`src/rtl/sumres_serie_pkg.sv`:
```
// rtl/sumres_serie_pkg.sv - shared op codes and FSM states for the serial adder/subtractor
package sumres_serie_pkg;

  localparam logic OP_SUMA  = 1'b0;
  localparam logic OP_RESTA = 1'b1;

  typedef enum logic [1:0] {
    ST_IDLE = 2'd0,
    ST_RUN  = 2'd1,
    ST_DONE = 2'd2
  } state_t;

endpackage

```
`src/rtl/sumres_serie_sum1b.sv`:
```
// rtl/sumres_serie_sum1b.sv - one-bit full adder cell (sum1b) used in the chunk carry chain
module sumres_serie_sum1b (
  input  logic a,
  input  logic b,
  input  logic ci,
  output logic s,
  output logic co
);

  assign s  = a ^ b ^ ci;
  assign co = (a & b) | (ci & (a ^ b));

endmodule

```
`src/rtl/sumres_serie.sv`:
```
// rtl/sumres_serie.sv - multi-cycle adder/subtractor, CHUNK bits per clock with registered carry
module sumres_serie
  import sumres_serie_pkg::*;
#(
  parameter int WIDTH = 8,
  parameter int CHUNK = 1
) (
  input  logic             clk,
  input  logic             rst,
  input  logic             start,
  input  logic             op,
  input  logic [WIDTH-1:0] a,
  input  logic [WIDTH-1:0] b,
  output logic             ready,
  output logic             done,
  output logic [WIDTH-1:0] result,
  output logic             cout,
  output logic             ovf,
  output logic             zero,
  output logic             neg
);

  localparam int N  = WIDTH / CHUNK;
  localparam int CW = $clog2(N) + 1;
  localparam logic [CW-1:0] LAST = CW'(N - 1);

  state_t           state, state_nx;
  logic [CW-1:0]    cnt;
  logic [WIDTH-1:0] a_sh, b_sh, acc, sum_nx;
  logic             carry_reg;
  logic [CHUNK:0]   c;
  logic [CHUNK-1:0] s;
  logic             accept, last;

  assign accept = (state == ST_IDLE) && start;
  assign last   = (state == ST_RUN) && (cnt == LAST);
  assign ready  = (state == ST_IDLE);
  assign done   = (state == ST_DONE);

  // Carry chain across the current slice; c[CHUNK-1] is the carry into the slice MSB
  assign c[0] = carry_reg;
  for (genvar i = 0; i < CHUNK; i++) begin : g_bit
    sumres_serie_sum1b u_bit (
      .a  (a_sh[i]),
      .b  (b_sh[i]),
      .ci (c[i]),
      .s  (s[i]),
      .co (c[i+1])
    );
  end

  // Sum slices enter at the top so after N slices the LSB slice has reached bit 0
  assign sum_nx = (acc >> CHUNK) | (WIDTH'(s) << (WIDTH - CHUNK));

  always_ff @(posedge clk or posedge rst) begin
    if (rst) state <= ST_IDLE;
    else     state <= state_nx;
  end

  always_comb begin
    state_nx = state;
    case (state)
      ST_IDLE: if (start) state_nx = ST_RUN;
      ST_RUN:  if (cnt == LAST) state_nx = ST_DONE;
      ST_DONE: state_nx = ST_IDLE;
      default: state_nx = ST_IDLE;
    endcase
  end

  always_ff @(posedge clk or posedge rst) begin
    if (rst) begin
      cnt       <= '0;
      a_sh      <= '0;
      b_sh      <= '0;
      acc       <= '0;
      carry_reg <= 1'b0;
      result    <= '0;
      cout      <= 1'b0;
      ovf       <= 1'b0;
      zero      <= 1'b0;
      neg       <= 1'b0;
    end else if (accept) begin
      a_sh      <= a;
      b_sh      <= (op == OP_SUMA) ? b : ~b;
      carry_reg <= (op == OP_RESTA);
      cnt       <= '0;
    end else if (state == ST_RUN) begin
      a_sh      <= a_sh >> CHUNK;
      b_sh      <= b_sh >> CHUNK;
      acc       <= sum_nx;
      carry_reg <= c[CHUNK];
      cnt       <= cnt + CW'(1);
      if (last) begin
        result <= sum_nx;
        cout   <= c[CHUNK];
        ovf    <= c[CHUNK] ^ c[CHUNK-1];
        zero   <= (sum_nx == '0);
        neg    <= sum_nx[WIDTH-1];
      end
    end
  end

endmodule

```
`config.mk`:
```
export PLATFORM = ihp-sg13g2
export DESIGN_NAME = sumres_serie
export DESIGN_NICKNAME = d
export VERILOG_FILES = /design/src/rtl/sumres_serie_pkg.sv /design/src/rtl/sumres_serie_sum1b.sv /design/src/rtl/sumres_serie.sv
export SDC_FILE = /design/constraint.sdc
export NUM_CORES = 1
export LEC_CHECK = 0
export BUFFER_PORTS_ARGS = -buffer_cell sg13g2_buf_2
export CAP_MARGIN = 20
export CORE_ASPECT_RATIO = 0.9
export CORE_MARGIN = 17
export CORE_UTILIZATION = 50
export CTS_BUF_LIST = sg13g2_buf_4
export CTS_CLUSTER_DIAMETER = 120
export CTS_CLUSTER_SIZE = 5
export DETAILED_ROUTE_END_ITERATION = 8
export MAX_ROUTING_LAYER = Metal4
export PLACE_DENSITY = 0.73
export SYNTH_ARGS = -nofsm -noshare
export SYNTH_HDL_FRONTEND = slang
export SYNTH_HIERARCHICAL = 1
export SYNTH_SLANG_ARGS = --single-unit
```
`constraint.sdc`:
```
create_clock -name clk -period 1 [get_ports clk]
set_input_delay 0 -clock clk [delete_from_list [all_inputs] [get_ports clk]]
set_output_delay 0 -clock clk [all_outputs]
set_load 0.02 [all_outputs]
```
==> metrics.cfg, run 1 <==
[outcome]
status=finished clean

[synth]
synth_nets=181
ys_seq_area_frac=0.602
ys_types=23
synthCells=161
yosys_warnings=4
synth-seq-cells=41
synthesis.area_um2=3340
syn_avg_cell_area_um2=20.7

[global_routing]
grt_pass1_vias=1460
metal4_usage=0
grtUsagemetal3=0.0875
busiest_layer=Metal2
grt.metal2_usage=0.166
grt_antenna_before_repair=0
grt_pass1_wl_um=9240
grt_max_degree=9
overflow=0
grt_use_total=0.0848

[timing]
finalHoldViolCount=0
whs_ps=71.4
fin_setup_tns_ps=0
setup_ws_ps=66.0
max-slew-margin-rel=0.899
fmax_mhz=1070
slew_viol_final=0
post-route-period-util=0.934
setup_viol=0
period_needed_ps=934
drv_fanout=0
worst_pin_slew_ps=253
fin_skew_ps=2.67

[critical_path]
rr_startpoint=state[0]
rrSetupSlack_ps=70
critical_path.max_fanout=5
critPathLaunchType=register
critical_path_class=register to register
cp_data_required_time_ps=1090
rr_endpoint=b_sh[4]
critPathArrivalTime_ps=1020
ff2ff_path_depth=5
end_kind=register

[clocking]
cts_buffers=9
clockRootBuffer=buf_4
h-tree-depth=3
clk_pin_slew_worst_paths_ps=40
numClockSinks=41
clk-insertion-delay-late_ps=220
cts_tree=done
max-clock-path-buffers=2

[drt]
vias=1363
drt-total-wl_um=5640
drc=0
via_per_inst=5.63
dr.pass1.iters=4
first_iter_violations=88
antenna_left=0
wl_per_cell_um=23.3

[die]
die_h_um=112
boundaryPins=34
die_x_um=120
fp.coreArea_um2=6460
initial_core_util=0.517
tap-cell-count=0
row_count=20
dieArea_um2=13400

[cells_and_area]
post-route-util=0.656
fillers=310
reg.largest.list=a_sh x8, b_sh x8, result x8
fin_nets=257
antenna_cells=0
fin_area_um2=4230
drive_above_1_share=0.248
syn2layout_area_growth_pct=26.9

[power_and_ir_drop]
seq_power_share=0.588
clkPwrFrac=0.121
irDropWorstVdd_v=0.0122
p_switching_mw=1.50
power_density_nw_per_um2=1410
p_leak_nw=169
p_sw_frac=0.251
p_int_mw=4.48
combinationalPowerShare=0.292

[placement]
dpl.hpwl_um=4090
io_buffers=33
gp_congestion=0.595
placed_area_um2=3780
pre_cts_slack_ps=24.4

[worst_hold_path]
holdPathStages=3
hold_path_class=input port to register
min_to=cnt[2]
hold_path_startpoint=start

[run]
max-cap-violations=0

==> synth_stat cells <==
| library cell | instances | area share |
|---|---|---|
| o21ai_1 | 23 | 0.063 |
| mux2_1 | 22 | 0.12 |
| nand4_1 | 1 | 0.0033 |
| nor2b_2 | 1 | 0.0038 |
| xor2_1 | 1 | 0.0044 |
| a21oi_1 | 2 | 0.0054 |
| nor3_2 | 1 | 0.0049 |
| buf_1 | 5 | 0.011 |
| nor2_1 | 8 | 0.017 |
| nand2b_2 | 1 | 0.0044 |
| and2_1 | 1 | 0.0027 |
| nor4_1 | 2 | 0.0065 |
| nand2_1 | 8 | 0.017 |
| buf_8 | 1 | 0.0071 |
| a22oi_1 | 9 | 0.029 |
| a21o_1 | 1 | 0.0038 |
| inv_1 | 13 | 0.021 |
| buf_2 | 1 | 0.0027 |
| nand2_2 | 2 | 0.0065 |
| nand2b_1 | 2 | 0.0054 |
| xnor2_1 | 11 | 0.048 |
| nand3_1 | 4 | 0.011 |
| dfrbpq_1 | 41 | 0.60 |
==> power groups by stage <==
stage / registers [mW] / clock network (mW) / logic [mW]
floorplan: 3.58 / 0 / 1.06
global placement: 3.53 / 0 / 1.63
detailed placement: 3.55 / 0 / 1.68
CTS: 3.53 / 0.749 / 1.73
global route: 3.59 / 0.817 / 1.92
finish: 3.52 / 0.722 / 1.75
==> worst max-delay path by stage <==
stage               to  startpoint  slack, ps
6_report       b_sh[4]    state[0]         70
5_1_grt        b_sh[5]    state[0]        -30
4_1_cts        b_sh[3]    state[1]         20
3_5_place_dp   b_sh[3]    state[1]         20
3_3_place_gp   b_sh[3]    state[1]         60
2_1_floorplan  b_sh[0]    state[0]         30
==> cell type report <==
class,instances,area [µm²],share of cell area
Inverter,13,70.8,0.0167
Clock inverter,7,38.1,0.00900
Multi-Input combinational cell,100,1190,0.281
Timing Repair Buffer,72,793,0.187
Clock buffer,9,131,0.0308
Sequential cell,41,2010,0.475
==> timing repair <==
action                                  4_1_cts  5_1_grt
endpoints found under the hold margin        15        0
hold buffers                                 15        0
endpoints found under the setup margin        0       15
setup buffers                                 0        3
gates resized for setup                       0        5
==> metrics by stage <==
step                      cells  total power [mW]
after floorplan             161              4.65
after global placement      208              5.15
after detailed placement    208              5.23
after CTS                   239              6.00
after global routing        242              6.33
final                       242              5.99
==> layer usage <==
layer / vias to the layer above / routed length (µm)
Metal3: 26 / 2280
Metal2: 595 / 3210
Metal5: - / 0
Metal4: 0 / 139
Metal1: 742 / -
==> critical path: stages (launching register included) <==
cell	delay [ps]
dfrbpq_1	220
nor2_1	160
nand2_2	90
buf_1	130
buf_1	110
o21ai_1	90
==> kinds of logic after synthesis <==
group	Yosys count	share of synthesized area
AO/OA/AOI/OAI	35	0.101
buffers and inverters	20	0.0419
AND/OR/NAND/NOR	31	0.0832
XOR/XNOR	12	0.0522
flip-flops	41	0.602
multiplexers	22	0.120
==> layout by cell type, fill, tap and decap left out <==
cell type | Yosys | final
a21o_1 | 1 | 1
inv_1 | 13 | 20
nor2_1 | 8 | 8
and2_1 | 1 | 1
nand4_1 | 1 | 1
buf_4 | 0 | 11
dfrbpq_1 | 41 | 40
dfrbpq_2 | 0 | 1
nand2b_2 | 1 | 1
dlygate4sd3_1 | 0 | 15
buf_1 | 5 | 13
nand2b_1 | 2 | 2
nand2_1 | 8 | 7
mux2_1 | 22 | 22
xor2_1 | 1 | 1
a21oi_1 | 2 | 2
nand3_1 | 4 | 4
nand2_2 | 2 | 3
nor4_1 | 2 | 2
nor2b_2 | 1 | 1
xnor2_1 | 11 | 11
buf_8 | 1 | 3
a22oi_1 | 9 | 9
nor3_2 | 1 | 1
buf_2 | 1 | 39
o21ai_1 | 23 | 23
Power figures use the tool's default switching activity.
==> run 2: changes to the inputs <==
Settings changed: CORE_ASPECT_RATIO 0.9 to unset, CTS_CLUSTER_SIZE 5 to 7, REMOVE_ABC_BUFFERS set to 1.
==> metrics.cfg, run 2 (synthesis gave the netlist of run 1 again) <==
[critical_path]
critical_path.max_fanout=5
end_kind=register
worstSetupStartpoint=state[1]
crit_end=result[5]
rr_startpoint=state[1]
critPathArrivalTime_ps=1090
rrSetupSlack_ps=20
rr_endpoint=result[5]
crit_chain=nand2b_2, nor3_2, buf_1, mux2_1
crit_slowest_cell=dfrbpq_1
critPathLaunchType=register
cp_data_required_time_ps=1110
critical_path_class=register to register
max_stage_delay_ps=220
ff2ff_path_depth=4

[cells_and_area]
drive_above_1_share=0.247
final_cell_mix=dfrbpq_1, buf_2, o21ai_1, mux2_1, inv_1
antenna_cells=0
final_cells=243
syn2layout_area_growth_pct=26.6
reg.largest.list=a_sh x8, b_sh x8, result x8
fin_nets=258
final_common_cell=dfrbpq_1

[die]
fp.coreArea_um2=6440
die_h_um=116
row_count=21
dieArea_um2=13400
die_x_um=116
boundaryPins=34
initial_core_util=0.518
tap-cell-count=0

[timing]
fmax_mhz=1020
max-slew-margin-rel=0.914
fin_skew_ps=4.16
post-route-period-util=0.978
finalHoldViolCount=0
period_needed_ps=978
slew_viol_final=0
rsz0062_at_grt=yes
worst_pin_slew_ps=215
setup_viol=0
drv_fanout=0
setup_ws_ps=22.3

[placement]
dp_cells=208
dpl.hpwl_um=3940
io_buffers=33
gp_congestion=0.618
pre_cts_slack_ps=15.7

[global_routing]
grt_antenna_before_repair=0
overflow=0
grt_max_degree=9
grt_pass1_wl_um=9250
busiest_layer=Metal2
grt.metal2_usage=0.174
grt_pass1_vias=1471
grtUsagemetal3=0.0859
grt_use_total=0.0866
metal4_usage=0

[clocking]
cts_buffers=9
h-tree-depth=3
clockRootBuffer=buf_4
clk_pin_slew_worst_paths_ps=40
cts_tree=done
clk-insertion-delay-late_ps=220
numClockSinks=41
max-clock-path-buffers=2

[power_and_ir_drop]
power_density_nw_per_um2=1410
power.total_mw=5.96
p_leak_nw=168
irDropWorstVdd_v=0.00943

[worst_hold_path]
hold_path_class=input port to register

[drt]
vias=1386
wl_per_cell_um=22.6
drt-total-wl_um=5490
drc=0
first_iter_violations=65
dr.pass1.iters=4
via_per_inst=5.70
antenna_left=0

[outcome]
status=finished clean

[run]
max-cap-violations=0

run 2: area by class of cell:
| type | count | area, µm² |
|---|---|---|
| clock inverter | 7 | 38.1 |
| timing repair buffer | 73 | 778 |
| clock buffer | 9 | 131 |
| multi-input combinational | 100 | 1200 |
| sequential | 41 | 2010 |
| fill | 312 | 2220 |
| inverter | 13 | 70.8 |
run 2: worst max-delay path: cells and delay by family, from the launching register on:
family        cells  cell delay [ps]
simple gates      2              320
flops             1              220
mux               1              170
buf+inv           1              160
run 2: worst min path at each step:
stage                      from        to  depth (start not counted)  slack (ps)
after floorplan            a[7]   a_sh[7]                          2         110
after global placement     a[7]   a_sh[7]                          3         180
after detailed placement   a[7]   a_sh[7]                          3         200
after CTS                 start  state[0]                          3          10
after global routing       b[6]   b_sh[6]                          4          50
final                      b[6]   b_sh[6]                          4          30
run 2: through the flow:
step                area, µm²  hold WS [ps]  TNS, ps  utilization
floorplan                3270           110    -1610            -
global placement         3760           178        0        0.584
detailed placement       3760           199        0        0.584
CTS                      4170          13.9        0        0.648
global route             4220          47.0     -295        0.656
finish                   4220          33.7        0        0.656
run 2: layer usage:
metal | routed length, µm | vias up
Metal1 | - | 745
Metal4 | 213 | 0
Metal2 | 3050 | 607
Metal5 | 0 | -
Metal3 | 2220 | 34
run 2: power breakdown:
part | internal (mW) | switching, mW | total, mW
Combinational | 0.893 | 0.830 | 1.72
Sequential | 3.22 | 0.306 | 3.53
Clock | 0.351 | 0.362 | 0.713
run 2: repair_timing:
| action | 4_1_cts | 5_1_grt |
|---|---|---|
| hold buffers | 15 | 0 |
| setup buffers | 0 | 4 |
| resized for setup | 1 | 7 |
| pin swaps | 0 | 2 |
| hold endpoints to repair | 15 | 0 |
| endpoints found under the setup margin | 1 | 27 |
==> run 3: changes to the inputs <==
Settings changed: REMOVE_ABC_BUFFERS 1 to unset.
==> metrics.cfg, run 3 (synthesis gave the netlist of run 1 again) <==
[timing]
max-slew-margin-rel=0.911
fmax_mhz=1070
fin_setup_tns_ps=0
finalHoldViolCount=0
rsz0062_at_grt=no
slew_viol_final=0
fin_skew_ps=5.87
setup_viol=0
worst_pin_slew_ps=223
post-route-period-util=0.935
period_needed_ps=935
drv_fanout=0

[power_and_ir_drop]
p_leak_nw=169
irDropWorstVdd_v=0.00810
power_density_nw_per_um2=1420

[critical_path]
critical_path_class=register to register
cp_data_required_time_ps=1110
crit_chain=nand2b_2, nor3_2, buf_2, mux2_1
crit_slowest_cell=dfrbpq_1
critical_path.max_fanout=6
cp.buffers_inverters=1
max_stage_delay_ps=210
worstSetupStartpoint=state[1]
cp_top_family=simple AND/OR/NAND/NOR gates
critPathLaunchType=register
rr_startpoint=state[1]
end_kind=register
critPathArrivalTime_ps=1040

[drt]
drt-total-wl_um=5380
drc=0
antenna_left=0
dr.pass1.iters=4
first_iter_violations=66
vias=1357
wl_per_cell_um=22.2
via_per_inst=5.61

[placement]
io_buffers=33
gp_congestion=0.654
dp_cells=210
dpl.hpwl_um=3940

[die]
boundaryPins=34
die_x_um=116
initial_core_util=0.518
dieArea_um2=13400
fp.coreArea_um2=6440
die_h_um=116
row_count=21
tap-cell-count=0

[cells_and_area]
fillers=311
drive_above_1_share=0.236
multi_input_area_um2=1190
final_cell_mix=dfrbpq_1, buf_2, o21ai_1, mux2_1, inv_1
final_cells=242
final_common_cell=dfrbpq_1
ff_latch_area_um2=2010
reg.largest.list=a_sh x8, b_sh x8, result x8
antenna_cells=0
fin_nets=257
syn2layout_area_growth_pct=25.6

[global_routing]
grt_max_degree=9
grt_antenna_before_repair=0
grt_use_total=0.0843
grt_pass1_vias=1413
grt_pass1_wl_um=8970
overflow=0

[clocking]
cts_tree=done
h-tree-depth=3
max-clock-path-buffers=2
clk_pin_slew_worst_paths_ps=50
numClockSinks=41
cts_buffers=9
clk-insertion-delay-late_ps=230
clockRootBuffer=buf_4
postCtsSetupRepairBufs=0

[outcome]
status=finished clean

[worst_hold_path]
hold_path_startpoint=op
hold_path_class=input port to register

[run]
max-cap-violations=0

## run 3: changes by cell type in the layout (fill, tap and decap cells not counted), sizes merged
cell	change
buf	-2
dlygate4sd3	+1
## run 3: what timing repair did
action,in CTS,in global routing
hold endpoints to repair,16,0
gates resized for setup,0,6
hold buffers,16,0
setup endpoints to repair,0,6
## run 3: area by class of cell
cell class | count | share of cell area
clock buffer | 9 | 0.0312
clock inverter | 7 | 0.00909
inverter | 13 | 0.0169
multi-input combinational | 100 | 0.285
sequential | 41 | 0.479
timing repair buffer | 72 | 0.178
## run 3: worst paths after layout
check                       endpoint  slack [ps]  cells past startpoint
setup / recovery           result[7]          70                      4
hold / removal             carry_reg          20                      3
setup reg to reg           result[7]          70                      4
hold reg to reg              a_sh[7]         300                      2
max in group asynchronous     cnt[2]         590                      3
min in group asynchronous       cout         110                      2
## run 3: worst reg2reg max path, delay by kind of cell, from the launching register on
family	cells	stage delay [ps]
buffers and inverters	1	150
flip-flops	1	210
multiplexers	1	170
AND/OR/NAND/NOR	2	290
## run 3: layer usage
metal   track usage  vias to the layer above  wire (µm)
Metal3       0.0862                       26       2140
Metal4      0.00212                        0        188
Metal5            -                        -          0
Metal1            -                      746          -
Metal2        0.164                      585       3050
## run 3: power by group
part           switching [mW]  internal, mW  total (mW)
combinational           0.828         0.886        1.71
sequential              0.292          3.22        3.51
clock                   0.366         0.351       0.717
total                    1.49          4.46        5.94
## run 3: stage by stage
| stage | hold WS (ps) | cell area [µm²] | power, mW | util | worst slack (ps) |
|---|---|---|---|---|---|
| after floorplan | 110 | 3340 | 4.65 | - | 26.4 |
| after global placement | 179 | 3740 | 5.13 | 0.581 | 90.3 |
| after detailed placement | 182 | 3740 | 5.20 | 0.581 | 63.9 |
| after CTS | 15.0 | 4170 | 5.96 | 0.648 | 42.5 |
| after global routing | 15.9 | 4190 | 6.28 | 0.651 | 0.843 |
| final | 23.4 | 4190 | 5.94 | 0.651 | 65.2 |
